File: src/rtl/a51_keystream_core.sv
// a51_keystream_core: A5/1 LFSR keystream generator stepped by the sequencer's one-hot stage strobes
module a51_keystream_core #(
  parameter int KEY_BITS   = 64,
  parameter int FRAME_BITS = 22,
  parameter int MIX_CYCLES = 100,
  parameter int OUT_BITS   = 228
) (
  input  logic clk,
  input  logic clr,
  input  logic enable,
  input  logic stage_one,
  input  logic stage_two,
  input  logic stage_three,
  input  logic output_stage,
  input  logic done,
  input  logic key_bit,
  input  logic frame_bit,
  input  logic data_bit,
  output logic ks_bit,
  output logic cipher_bit,
  output logic ks_valid,
  output logic seq_err
);
  localparam int CW = $clog2(OUT_BITS + 1);
  localparam logic [CW-1:0] KEY_N   = CW'(KEY_BITS);
  localparam logic [CW-1:0] FRAME_N = CW'(FRAME_BITS);
  localparam logic [CW-1:0] MIX_N   = CW'(MIX_CYCLES);
  localparam logic [CW-1:0] OUT_N   = CW'(OUT_BITS);
  typedef enum logic [2:0] {IDLE, KEY, FRAME, MIX, OUT, HOLD} state_t;
  state_t state, phase;
  logic [18:0] r1, b1, r1_n;
  logic [21:0] r2, b2, r2_n;
  logic [22:0] r3, b3, r3_n;
  logic [CW-1:0] cnt, cnt_n, exp_len;
  logic entry, load, emit, maj, fb_in, s1, s2, s3, ks_n, err;
  always_comb begin
    phase = stage_one ? KEY : stage_two ? FRAME : stage_three ? MIX : output_stage ? OUT : done ? HOLD : IDLE;
    entry = phase != state;
    load = phase == KEY || phase == FRAME;
    emit = phase == OUT && (entry || cnt < OUT_N);
    fb_in = load && (phase == KEY ? key_bit : frame_bit);
    // a fresh KEY phase starts a new session from all-zero registers
    b1 = phase == KEY && entry ? '0 : r1;
    b2 = phase == KEY && entry ? '0 : r2;
    b3 = phase == KEY && entry ? '0 : r3;
    maj = (r1[8] & r2[10]) | (r1[8] & r3[10]) | (r2[10] & r3[10]);
    s1 = load || ((phase == MIX || emit) && r1[8] == maj);
    s2 = load || ((phase == MIX || emit) && r2[10] == maj);
    s3 = load || ((phase == MIX || emit) && r3[10] == maj);
    r1_n = s1 ? {b1[17:0], ^(b1 & 19'h72000) ^ fb_in} : b1;
    r2_n = s2 ? {b2[20:0], ^(b2 & 22'h300000) ^ fb_in} : b2;
    r3_n = s3 ? {b3[21:0], ^(b3 & 23'h700080) ^ fb_in} : b3;
    ks_n = r1_n[18] ^ r2_n[21] ^ r3_n[22];
    cnt_n = entry ? CW'(1) : &cnt ? cnt : cnt + CW'(1);
    exp_len = state == KEY ? KEY_N : state == FRAME ? FRAME_N : state == MIX ? MIX_N : OUT_N;
    err = entry && state inside {KEY, FRAME, MIX, OUT} && cnt != exp_len;
  end
  always_ff @(posedge clk or posedge clr) begin
    if (clr) begin
      state <= IDLE;
      r1 <= '0;
      r2 <= '0;
      r3 <= '0;
      cnt <= '0;
      ks_bit <= 1'b0;
      cipher_bit <= 1'b0;
      ks_valid <= 1'b0;
      seq_err <= 1'b0;
    end else if (!enable) begin
      ks_valid <= 1'b0;
    end else begin
      state <= phase;
      r1 <= r1_n;
      r2 <= r2_n;
      r3 <= r3_n;
      cnt <= cnt_n;
      seq_err <= seq_err | err;
      ks_valid <= emit;
      if (emit) begin
        ks_bit <= ks_n;
        cipher_bit <= ks_n ^ data_bit;
      end
    end
  end
endmodule

File: config.mk
export PLATFORM = asap7
export DESIGN_NAME = a51_keystream_core
export DESIGN_NICKNAME = d
export VERILOG_FILES = /design/src/rtl/a51_keystream_core.sv
export SDC_FILE = /design/constraint.sdc
export NUM_CORES = 1
export LEC_CHECK = 0
export BUFFER_PORTS_ARGS = -buffer_cell BUFx2_ASAP7_75t_R
export CAP_MARGIN = 20
export CORE_MARGIN = 1.2
export CORE_UTILIZATION = 58
export CORNER = TC
export DETAILED_ROUTE_END_ITERATION = 6
export HOLD_SLACK_MARGIN = 15.0
export MAX_ROUTING_LAYER = M5
export PLACE_DENSITY = 0.77
export SLEW_MARGIN = 20
export SYNTH_ARGS = -nofsm -noshare
export SYNTH_HDL_FRONTEND = slang
export SYNTH_SLANG_ARGS = --single-unit
File: constraint.sdc
# times in ps, capacitances in fF
create_clock -name clk -period 470 [get_ports clk]
set_input_delay 23.5 -clock clk [delete_from_list [all_inputs] [get_ports clk]]
set_output_delay 23.5 -clock clk [all_outputs]
set_load 5 [all_outputs]
Word level (Yosys, flattened, before mapping)
Index checks and enable logic that the tools add are counted.
- register bits after elaboration: 79
- logic and storage cells: 76
- input port bits: 11
- $lt $le $gt $ge: 1
- bitwise operators: 12
- muxes and demuxes: 18
- reductions and logical operators: 21
- equality and inequality tests: 14
- add/sub/neg operators: 1
- operators by type and width (operator ; count):
    $mux W23 ; 2
    $mux W22 ; 2
    $mux W8 ; 5
    $mux W19 ; 2
    $reduce_xor A23 Y1 ; 1
    $reduce_xor A22 Y1 ; 1
    $reduce_xor A19 Y1 ; 1
    $mux W3 ; 5
    $eq A3 B2 Y1 const B ; 4
    $add A8 B1 Y8 const B ; 1
    $logic_and A1 B1 Y1 ; 8
    $lt A8 B8 Y1 const B ; 1
    $ne A8 B8 Y1 ; 1
    $reduce_and A8 Y1 ; 1
    $eq A3 B1 Y1 const B ; 2
    $eq A3 B3 Y1 const B ; 2
    $logic_or A1 B1 Y1 ; 6
    $xor A1 B1 Y1 ; 6
    $reduce_and A2 Y1 ; 2
    $reduce_bool A4 Y1 ; 1
    $and A1 B1 Y1 ; 3
    $eq A1 B1 Y1 ; 3
    $ne A3 B3 Y1 ; 1
    $or A1 B1 Y1 ; 3
    other kinds (2) ; 3

Logic depth before layout (Yosys ltp)
Gate-level depths: netlist (run 1).
- depth in word-level cells: 15
- gate-level depth with buffers: 10
- gate-level depth less buffers: 9

Worst setup path after synthesis (run 1)
OpenSTA, ideal clock, no wires.
- kind: reg-to-reg
- start: register state[1]
- end: register r1[10]
- buffers on the path: 2
- slack: 77.4 ps
- arrival time: 365.4 ps
- cell stages (with the launch flop): 10
- data required time: 442.9 ps
- clock period less this slack: 392.6 ps
- path through: DFFASRHQNx1 > INVx1 > OA33x2 > OAI21x1 > OR5x1 > AO221x2 > AND2x2 > BUFx3 > BUFx2 > OAI22x1
- longest elaborated chain between the ends: 7
- elaborated cells between the ends (all ways): 9
- those cells by class: eq/ne: 1; mux: 2; reduce/logical: 6
- ends and longest elaborated chain (what ; line ; RTL):
    from (decl) ; 30 ; state_t state, phase;
    from (signal assigned) ; 72 ; state <= phase;
    $ne A3 B3 Y1 * ; 38 ; entry = phase != state;
    $logic_or A1 B1 Y1 ; 40 ; emit = phase == OUT && (entry || cnt < OUT_N);
    $logic_and A1 B1 Y1 ; 40 ;
    $logic_or A1 B1 Y1 ; 47 ; s1 = load || ((phase == MIX || emit) && r1[8] == maj);
    $logic_and A1 B1 Y1 ; 47 ;
    $logic_or A1 B1 Y1 ; 47 ;
    $mux W19 * ; 50 ; r1_n = s1 ? {b1[17:0], ^(b1 & 19'h72000) ^ fb_in} : b1;
    to (signal assigned) ; 73 ; r1 <= r1_n;
    to (decl) ; 31 ; logic [18:0] r1, b1, r1_n;
Every way passes the cells marked *; elsewhere a longest branch is shown, timed or not.
A chain may end at the register's enable or synchronous reset.

Worst setup path after layout (run 1)
- start: register state[1]
- end: register ks_bit
- longest elaborated chain between the ends: 9
- elaborated cells between the ends (all ways): 20
- those cells by class: eq/ne: 1; mux: 6; bitwise: 2; reduce/logical: 11
- ends and longest elaborated chain (what ; line ; RTL):
    $ne A3 B3 Y1 * ; 38 ;
    $logic_or A1 B1 Y1 ; 40 ;
    $logic_and A1 B1 Y1 ; 40 ;
    $logic_or A1 B1 Y1 ; 47, 48, 49 ;
    $logic_and A1 B1 Y1, on equally long branches ; 47, 48 ;
    $logic_or A1 B1 Y1, on equally long branches ; 47, 48 ;
    $mux W19 / $mux W22 (equally long branches) ; 50, 51 ;
    $xor A1 B1 Y1 (2 in series) ; 53 ; ks_n = r1_n[18] ^ r2_n[21] ^ r3_n[22];
    to (signal assigned) ; 80 ; ks_bit <= ks_n;
    to (decl) ; 19 ; output logic ks_bit,
Marks and branches as above.

==> impl_metrics.csv, run 1 <==
group,metric,value,unit
cells_and_area,nets,448,
floorplan,die_w,12.3,microns
timing,worst_clock_skew,6.30,ps
floorplan,initial_utilization,0.595,
clock_tree,numCtsBuffers,9,
floorplan,dieArea,152,sq um
cells_and_area,nFillCells,495,
yosys,ys_types,38,
run,cap_violations,0,
placed_design,portBuffers,14,
yosys,ys_ff_latch,79,
cells_and_area,syn_to_final_growth,14.0,%
hold_path,min_path_type,"input port to async pin",
clock_tree,clk_pin_slew,36,ps
clock_tree,clock_path_buffers,2,
timing,slew_viol_final,0,
cells_and_area,stdcell_count,512,
timing,final.period_utilization,0.892,
placed_design,dp_slack,61.4,ps
route,ant_nets,0,
timing,setup_viol,0,
cells_and_area,utilization,0.678,
timing,finalHoldViolations,0,
floorplan,coreArea,96.1,sq um
pwr,power.density,5490,nW/um^2
clock_tree,cts_tree,"done",
timing,worst_slack,50.5,ps
critical_path,r2r_cells,9,
run_status,outcome,"complete, no violations",
global_route,grt_start_max_net_pins,42,
timing,rsz0062_at_grt,"no",
cells_and_area,final_layout_size_suffix_gt1_frac,0.232,
yosys,synth_area_leader_cell,"DFFASRHQNx1",
timing,fmax,2.38,GHz
timing,slew_headroom,0.423,
clock_tree,postCtsSetupBuffers,0,
pwr,p_leak,0.0388,uW
critical_path,startpoint,"state[1]$_DFFE_PP0P_",
clock_tree,clock-root-buffer,"BUFx2",
global_route,track_usage,0.0983,
global_route,first_global_vias,3334,
yosys,netlist_instances,333,
floorplan,die_h,12.3,microns
yosys,ys.flop_type,"DFFASRHQNx1",
global_route,grt_pass1_wl,1.53,mm
critical_path,crit_type,"flop to flop",
timing,worstMarginPinSlew,185,ps
critical_path,cp_data_required_time,519,ps
yosys,synth.area.top_cells,"DFFASRHQNx1 (52%), OAI22x1 (16%), AO21x1 (3.1%)",
placed_design,placed_cells,481,
route,drtPass1Iterations,4,
yosys,yosys.cell_count.top_type,"DFFASRHQNx1",
timing,layout_min_cycle_time,419,ps
critical_path,critPathLaunchType,"flop",
route,vias_per_cell,7.09,
yosys,ys_async_sr_fraction,1.00,
route,routedWlPerCell,1.74,microns
placed_design,place_hpwl,609,microns
yosys,syn_area_per_cell,0.172,sq um
critical_path,r2r-start,"state[1]$_DFFE_PP0P_",
critical_path,path_max_fanout,6,
yosys,synth_top_cell_area_share,0.524,
clock_tree,htreeDepth,3,
global_route,overflow,0,
cells_and_area,antenna_cells,0,
floorplan,row_count,36,
critical_path,cp.arrival,468,ps
route,routed_wl,890,microns
route,drtIter0Drc,129,
critical_path,end_kind,"flop",
yosys,yosys_warnings,1,
critical_path,path_cells,"INVx1 > OA33x2 > OAI21x1 > OR5x1 > AO221x1 > OA21x2 > OR4x1 > AOI21x1 > OA31x2",
clock_tree,cts_num_sinks,79,
route,drc_errors,0,
yosys,ys_seq_area_frac,0.524,
critical_path,cp-endpoint,"ks_bit$_DFFE_PP0P_",
cells_and_area,register_area,29.9,sq um
critical_path,r2r_end,"ks_bit$_DFFE_PP0P_",
critical_path,crit_slowest_cell,"DFFASRHQNx1",
yosys,yosys-top-cells-count,"DFFASRHQNx1 (79), OAI22x1 (61), INVx1 (25)",
placed_design,gp_congestion,0.618,
yosys,syn-cell-area,57.2,sq um
clock_tree,clock_latency,65,ps
route,route.vias.total,3630,
floorplan,io_pins,15,
pwr,vdd_drop_max,2.96,mV
critical_path,rrSetupSlack,51,ps
pwr,total_power,357,uW
cells_and_area,multiInputGateArea,24.4,sq um
critical_path,max_stage_delay,86,ps
timing,setup_tns,0,ps
[flip-flops by register name, summed over array words and instances, names as in the netlist]
register / count
ks_bit: 1
seq_err: 1
ks_valid: 1
r2: 22
cnt: 8
r1: 19
state: 3
r3: 23
cipher_bit: 1
[cell families after synthesis]
kind of cell | count (synthesis) | synth area share
compound gates | 118 | 0.267
buf+inv | 46 | 0.0487
xor+xnor | 11 | 0.0309
flops | 79 | 0.524
simple gates | 78 | 0.129
other cells | 1 | 0.000765
[cell usage in the layout (no fill, tap or decap), types with 2 or more instances in the layout]
cell,instances
AND2x2,10
AND3x1,12
AO21x1,20
AO221x2,2
AOI21x1,8
BUFx10,2
BUFx2,40
BUFx3,4
DFFASRHQNx1,79
INVx1,24
NAND2x1,9
NAND3x1,2
NOR2x1,10
NOR3x1,2
OA211x2,2
OA21x2,10
OAI21x1,7
OAI22x1,61
OR2x2,9
OR3x1,12
OR4x1,6
OR5x1,2
TIEHIx1,79
XNOR2x2,7
XOR2x2,4
[what timing repair did]
item,4_1_cts,5_1_grt
hold endpoints to repair,49,1
resized for setup,0,0
hold buffers,16,1
endpoints found under the setup margin,0,0
[per-stage QoR]
step	hold WS, ps	instance area [sq um]
final	22.4	65.2
after global routing	18.0	65.2
after CTS	16.8	65.1
after detailed placement	55.4	62.5
after global placement	56.1	62.5
after floorplan	49.0	60.6
[worst min-delay path by stage]
stage	from	endpoint	slack [ps]	cells past startpoint
after CTS	enable	state[2]$_DFFE_PP0P_	17	3
after floorplan	data_bit	cipher_bit$_DFFE_PP0P_	49	3
after global routing	data_bit	cipher_bit$_DFFE_PP0P_	18	5
after detailed placement	seq_err$_DFFE_PP0P_	seq_err$_DFFE_PP0P_	55	1
after global placement	seq_err$_DFFE_PP0P_	seq_err$_DFFE_PP0P_	56	1
final	clr	r1[9]$_DFFE_PP0P_	22	4
[power by group]
group | total (uW) | internal [uW] | switching, uW | leakage (uW)
Combinational | 86.8 | 36.3 | 50.4 | 0.0255
Sequential | 160 | 142 | 17.6 | 0.0117
Clock | 111 | 45.9 | 64.7 | 0.00165
Total | 357 | 225 | 133 | 0.0388
[critical path: cells and delay by family (launching register included)]
kind                   cells  cell delay [ps]
AO/OA/AOI/OAI              6              177
flip-flops                 1               86
buffers and inverters      1               37
AND/OR/NAND/NOR            2              102
[per-layer routing]
metal | wire length [microns] | track usage | part of all wire | vias up
M1 | - | - | - | 1329
M2 | 350 | 0.185 | 0.39 | 2117
M3 | 456 | 0.147 | 0.51 | 165
M4 | 66 | 0.0169 | 0.074 | 19
M5 | 16 | 0.0217 | 0.018 | 0
M6 | 0 | - | 0 | 0
M7 | 0 | - | 0 | -
[layout make-up]
type,count,share of cell area
multi-input cells,207,0.374
clock buffers,12,0.0190
repair buffers,36,0.0423
clock inverters,2,0.00246
inverters,25,0.0170
well taps,72,0.0322
flip-flops and latches,79,0.460
tie cells,79,0.0530
Power figures use the tool's default switching activity.
==> run 2: changes to the inputs <==
--- a/config.mk
+++ b/config.mk
@@ -13,7 +13,7 @@
 export DETAILED_ROUTE_END_ITERATION = 6
 export HOLD_SLACK_MARGIN = 15.0
 export MAX_ROUTING_LAYER = M5
-export PLACE_DENSITY = 0.77
+export PLACE_DENSITY = 0.85
 export SLEW_MARGIN = 20
 export SYNTH_ARGS = -nofsm -noshare
 export SYNTH_HDL_FRONTEND = slang
==> run 2 against run 1 <==
- critical path depth did not move
- clock skew rose by 0.46 ps
- die area did not move
- sequential power barely moved
- worst setup slack improved by 4.6 ps
- critical endpoint unchanged
- largest cell class unchanged
==> impl_metrics.csv, run 2 (same netlist as run 1, synthesis figures left out) <==
group,metric,value,unit
clock_tree,cts_num_sinks,79,
pwr,vdd_drop_max,2.34,mV
cells_and_area,regMostFlops,"r3",
floorplan,coreArea,96.1,sq um
clock_tree,htreeDepth,3,
route,routedWlPerCell,1.72,microns
critical_path,path_cells,"INVx1 > OA33x2 > OAI21x1 > OR5x1 > AO221x2 > AND3x1 > OR4x1 > AOI21x1 > OA31x2",
timing,final.period_utilization,0.883,
clock_tree,postCtsSetupBuffers,0,
run_status,outcome,"complete, no violations",
timing,setup_tns,0,ps
cells_and_area,nets,444,
global_route,grt_pass1_wl,1.48,mm
critical_path,critPathLaunchType,"flop",
critical_path,max_stage_delay,86,ps
route,vias_per_cell,6.95,
critical_path,cp.arrival,466,ps
critical_path,crit_slowest_cell,"DFFASRHQNx1",
timing,layout_min_cycle_time,415,ps
timing,finalHoldViolations,0,
critical_path,crit_buf_inv,1,
clock_tree,clock_latency,66,ps
timing,worstMarginPinSlew,229,ps
cells_and_area,final_cell_mix,"DFFASRHQNx1 (79), TIEHIx1 (79), OAI22x1 (61), BUFx2 (37), INVx1 (24)",
timing,slew_viol_final,0,
run,cap_violations,0,
critical_path,cp_data_required_time,521,ps
critical_path,end_kind,"flop",
floorplan,die_w,12.3,microns
timing,fmax,2.41,GHz
route,drtIter0Drc,94,
floorplan,io_pins,15,
floorplan,row_count,36,
cells_and_area,utilization,0.678,
cells_and_area,top_regs,"r3 (23), r2 (22), r1 (19)",
critical_path,crit_type,"flop to flop",
floorplan,dieArea,152,sq um
floorplan,die_h,12.3,microns
timing,worst_clock_skew,6.76,ps
floorplan,initial_utilization,0.595,
global_route,overflow,0,
route,routed_wl,873,microns
cells_and_area,antenna_cells,0,
clock_tree,clk_pin_slew,36,ps
critical_path,path_delay_family,"compound AO/OA/AOI/OAI gates",
cells_and_area,final_layout_size_suffix_gt1_frac,0.227,
global_route,grt_start_max_net_pins,54,
timing,slew_headroom,0.283,
cells_and_area,nFillCells,468,
global_route,first_global_vias,3229,
route,drc_errors,0,
clock_tree,clock_path_buffers,2,
timing,setup_viol,0,
placed_design,portBuffers,14,
timing,rsz0062_at_grt,"no",
pwr,total_power,369,uW
clock_tree,clock-root-buffer,"BUFx2",
pwr,power.density,5660,nW/um^2
route,drtPass1Iterations,4,
clock_tree,cts_tree,"done",
cells_and_area,largest_reg_flops,23,
global_route,track_usage,0.0955,
route,route.vias.total,3539,
clock_tree,numCtsBuffers,9,
placed_design,place_hpwl,606,microns
hold_path,min_path_type,"input port to flop",
placed_design,gp_congestion,0.595,
route,ant_nets,0,
pwr,p_leak,0.0388,uW
critical_path,path_max_fanout,6,
cells_and_area,syn_to_final_growth,13.9,%
[run 2: layout make-up]
class	count	area [sq um]	area share
Inverter	25	1.11	0.0170
Clock inverter	1	0.0875	0.00134
Tie cell	79	3.46	0.0531
Clock buffer	14	1.59	0.0244
Timing Repair Buffer	32	2.45	0.0376
Multi-Input combinational cell	207	24.4	0.375
Tap cell	72	2.10	0.0322
Sequential cell	79	29.9	0.460
[run 2: per-layer routing]
metal  share of wire  routed length, microns  vias up  track usage
M7                 0                       0        -            -
M5             0.018                      16        0       0.0220
M2              0.39                     341     2036        0.179
M3              0.51                     448      165        0.144
M4             0.076                      66       16       0.0153
M6                 0                       0        0            -
M1                 -                       -     1322            -
[run 2: through the flow]
stage	std cells	area (sq um)	hold WS (ps)	setup slack [ps]
final	509	65.1	20.2	55.1
after global routing	509	65.1	16.2	45.0
after CTS	509	65.1	18.5	58.8
after detailed placement	480	62.4	55.8	62.1
after global placement	480	62.4	56.0	68.1
after floorplan	411	60.6	49.0	77.4
[run 2: power breakdown]
part	switching [uW]	total, uW	internal (uW)
logic	48.7	84.0	35.2
clock network	64.4	124	59.2
registers	18.8	161	142
total	132	369	237
[run 2: worst paths after layout]
kind | from | endpoint | slack, ps | cells after the start
min in group asynchronous | clr | r3[3]$_DFFE_PP0P_ | 24 | 3
hold reg to reg | r1[10]$_DFFE_PP0P_ | r1[11]$_DFFE_PP0P_ | 50 | 1
hold / removal | enable | state[0]$_DFFE_PP0P_ | 20 | 3
max in group asynchronous | clr | r2[15]$_DFFE_PP0P_ | 320 | 4
setup reg to reg | state[1]$_DFFE_PP0P_ | ks_bit$_DFFE_PP0P_ | 55 | 9
setup / recovery | state[1]$_DFFE_PP0P_ | ks_bit$_DFFE_PP0P_ | 55 | 9
[run 2: tightest hold or removal path, delay by kind of cell]
kind	cells	cell delay (ps)
buffers and inverters	2	49
AO/OA/AOI/OAI	1	31
[run 2: timing repair]
item / 4_1_cts / 5_1_grt
hold buffers: 14 / 0
gates resized for setup: 0 / 0
hold endpoints to repair: 62 / 0
==> run 3: changes to the inputs <==
--- a/config.mk
+++ b/config.mk
@@ -5,15 +5,15 @@
 export SDC_FILE = /design/constraint.sdc
 export NUM_CORES = 1
 export LEC_CHECK = 0
-export BUFFER_PORTS_ARGS = -buffer_cell BUFx2_ASAP7_75t_R
+export BUFFER_PORTS_ARGS = -buffer_cell BUFx3_ASAP7_75t_R
 export CAP_MARGIN = 20
 export CORE_MARGIN = 1.2
-export CORE_UTILIZATION = 58
+export CORE_UTILIZATION = 50
 export CORNER = TC
 export DETAILED_ROUTE_END_ITERATION = 6
 export HOLD_SLACK_MARGIN = 15.0
 export MAX_ROUTING_LAYER = M5
-export PLACE_DENSITY = 0.85
+export PLACE_DENSITY = 0.77
 export SLEW_MARGIN = 20
 export SYNTH_ARGS = -nofsm -noshare
 export SYNTH_HDL_FRONTEND = slang
==> run 3 against run 2 <==
- worst hold slack lost 3.2 ps
- critical path depth down 1
- clock skew down 2.2 ps
- register-to-register slack worse by 4 ps
- clock power fell by 9%
- sequential power hardly changed
- maximum frequency shrank 0.88%
- combinational power rose by 4.0%
- die area increased by 13%
- critical path type unchanged
- largest cell class unchanged
==> impl_metrics.csv, run 3 (same netlist as run 1, synthesis figures left out) <==
group,metric,value,unit
cells_and_area,nets,447,
run,cap_violations,0,
hold_path,min_path_type,"input port to flop",
clock_tree,htreeDepth,3,
timing,worstMarginPinSlew,190,ps
timing,rsz0062_at_grt,"no",
global_route,overflow,0,
critical_path,critPathLaunchType,"flop",
clock_tree,numCtsBuffers,9,
placed_design,gp_congestion,0.561,
hold_path,min_from,"data_bit",
timing,setup_tns,0,ps
placed_design,portBuffers,14,
pwr,switching_power,132,uW
pwr,vdd_drop_max,2.93,mV
cells_and_area,utilization,0.585,
route,drtPass1Iterations,4,
pwr,p_comb_frac,0.242,
pwr,swShare,0.367,
global_route,first_global_vias,3385,
cells_and_area,regMostFlops,"r3",
route,ant_nets,0,
clock_tree,cts_resized,0,
critical_path,cp.arrival,473,ps
pwr,p_int,229,uW
timing,layout_min_cycle_time,419,ps
global_route,grt_pass1_wl,1.53,mm
critical_path,crit_type,"flop to flop",
clock_tree,clock-root-buffer,"BUFx4",
clock_tree,cts_tree,"done",
critical_path,path_max_fanout,13,
floorplan,coreArea,112,sq um
cells_and_area,largest_reg_flops,23,
route,route.vias.total,3551,
placed_design,place_hpwl,618,microns
floorplan,die_w,13.1,microns
clock_tree,clock_latency,63,ps
clock_tree,postCtsSetupBuffers,0,
timing,fmax,2.39,GHz
global_route,grt_start_max_net_pins,63,
timing,slew_headroom,0.405,
cells_and_area,final_layout_size_suffix_gt1_frac,0.232,
route,drc_errors,0,
route,routed_wl,894,microns
floorplan,io_pins,15,
route,routedWlPerCell,1.73,microns
route,drtIter0Drc,131,
cells_and_area,top_regs,"r3 (23), r2 (22), r1 (19)",
critical_path,cp_data_required_time,524,ps
pwr,power.density,5510,nW/um^2
hold_path,worstHoldEndpoint,"cipher_bit$_DFFE_PP0P_",
critical_path,r2r-start,"state[1]$_DFFE_PP0P_",
critical_path,r2r_end,"r2[1]$_DFFE_PP0P_",
route,vias_per_cell,6.86,
cells_and_area,antenna_cells,0,
cells_and_area,syn_to_final_growth,14.6,%
run_status,outcome,"complete, no violations",
timing,worst_clock_skew,4.60,ps
floorplan,initial_utilization,0.510,
timing,finalHoldViolations,0,
timing,final.period_utilization,0.891,
timing,setup_viol,0,
cells_and_area,final_cell_mix,"DFFASRHQNx1 (79), TIEHIx1 (79), OAI22x1 (61), INVx1 (24), AO21x1 (20)",
pwr,seqPwrFrac,0.445,
pwr,p_leak,0.0394,uW
clock_tree,clk_pin_slew,22,ps
timing,slew_viol_final,0,
clock_tree,clock_path_buffers,2,
pwr,p_clk_frac,0.313,
critical_path,rrSetupSlack,51,ps
clock_tree,hold_buffers,15,
critical_path,end_kind,"flop",
floorplan,dieArea,171,sq um
floorplan,die_h,13.1,microns
floorplan,row_count,39,
hold_path,whs_path_depth,5,
clock_tree,cts_num_sinks,79,
critical_path,r2r_cells,8,
global_route,track_usage,0.0883,
-- run 3: cell count changes in the layout (fill, tap and decap cells not counted) --
cell / previous run / this run
BUFx2: 37 / 18
BUFx3: 3 / 18
BUFx4: 0 / 9
BUFx10: 2 / 0
BUFx8: 3 / 1
INVx3: 0 / 2
-- run 3: power groups by stage --
stage	sequential [uW]	clock, uW	combinational [uW]
final	161	113	87.4
after global routing	162	121	91.9
after CTS	161	116	87.4
after detailed placement	165	0	85.0
after global placement	165	0	83.9
after floorplan	163	0	75.4
-- run 3: layout make-up --
cell class / instances / area, sq um
repair buffers: 35 / 2.89
flip-flops and latches: 79 / 29.9
well taps: 78 / 2.27
clock inverters: 3 / 0.233
tie cells: 79 / 3.46
multi-input cells: 207 / 24.4
inverters: 25 / 1.11
fillers: 569 / 46.5
clock buffers: 12 / 1.24
-- run 3: worst max-delay path by stage --
stage,startpoint,end
after floorplan,state[1]$_DFFE_PP0P_,r1[10]$_DFFE_PP0P_
after global placement,state[1]$_DFFE_PP0P_,cipher_bit$_DFFE_PP0P_
after detailed placement,state[1]$_DFFE_PP0P_,r2[3]$_DFFE_PP0P_
after CTS,state[1]$_DFFE_PP0P_,r2[19]$_DFFE_PP0P_
after global routing,state[1]$_DFFE_PP0P_,r2[1]$_DFFE_PP0P_
final,state[1]$_DFFE_PP0P_,r2[1]$_DFFE_PP0P_
-- run 3: layer usage --
metal | global-route usage | routed length [microns]
M7 | - | 0
M6 | - | 0
M2 | 0.161 | 349
M5 | 0.0170 | 16
M4 | 0.0184 | 60
M3 | 0.136 | 468
-- run 3: worst max-delay path: stages, from the launching register on --
cell and delay (ps):
DFFASRHQNx1 81, INVx1 36, OA33x2 36, OAI21x1 13, OR5x1 59, AO221x1 54, NAND2x1 65, BUFx6f 45
OAI22x1 16
-- run 3: stage by stage --
stage	cell area, sq um	instances	setup slack [ps]	power (uW)	hold slack, ps
6_report	65.5	518	51.4	361	16.9
5_1_grt	65.5	518	36.1	375	15.7
4_1_cts	65.5	517	54.3	364	15.1
3_5_place_dp	62.9	487	58.6	250	41.3
3_3_place_gp	62.9	487	64.1	249	40.4
2_1_floorplan	60.6	411	77.4	238	49.0
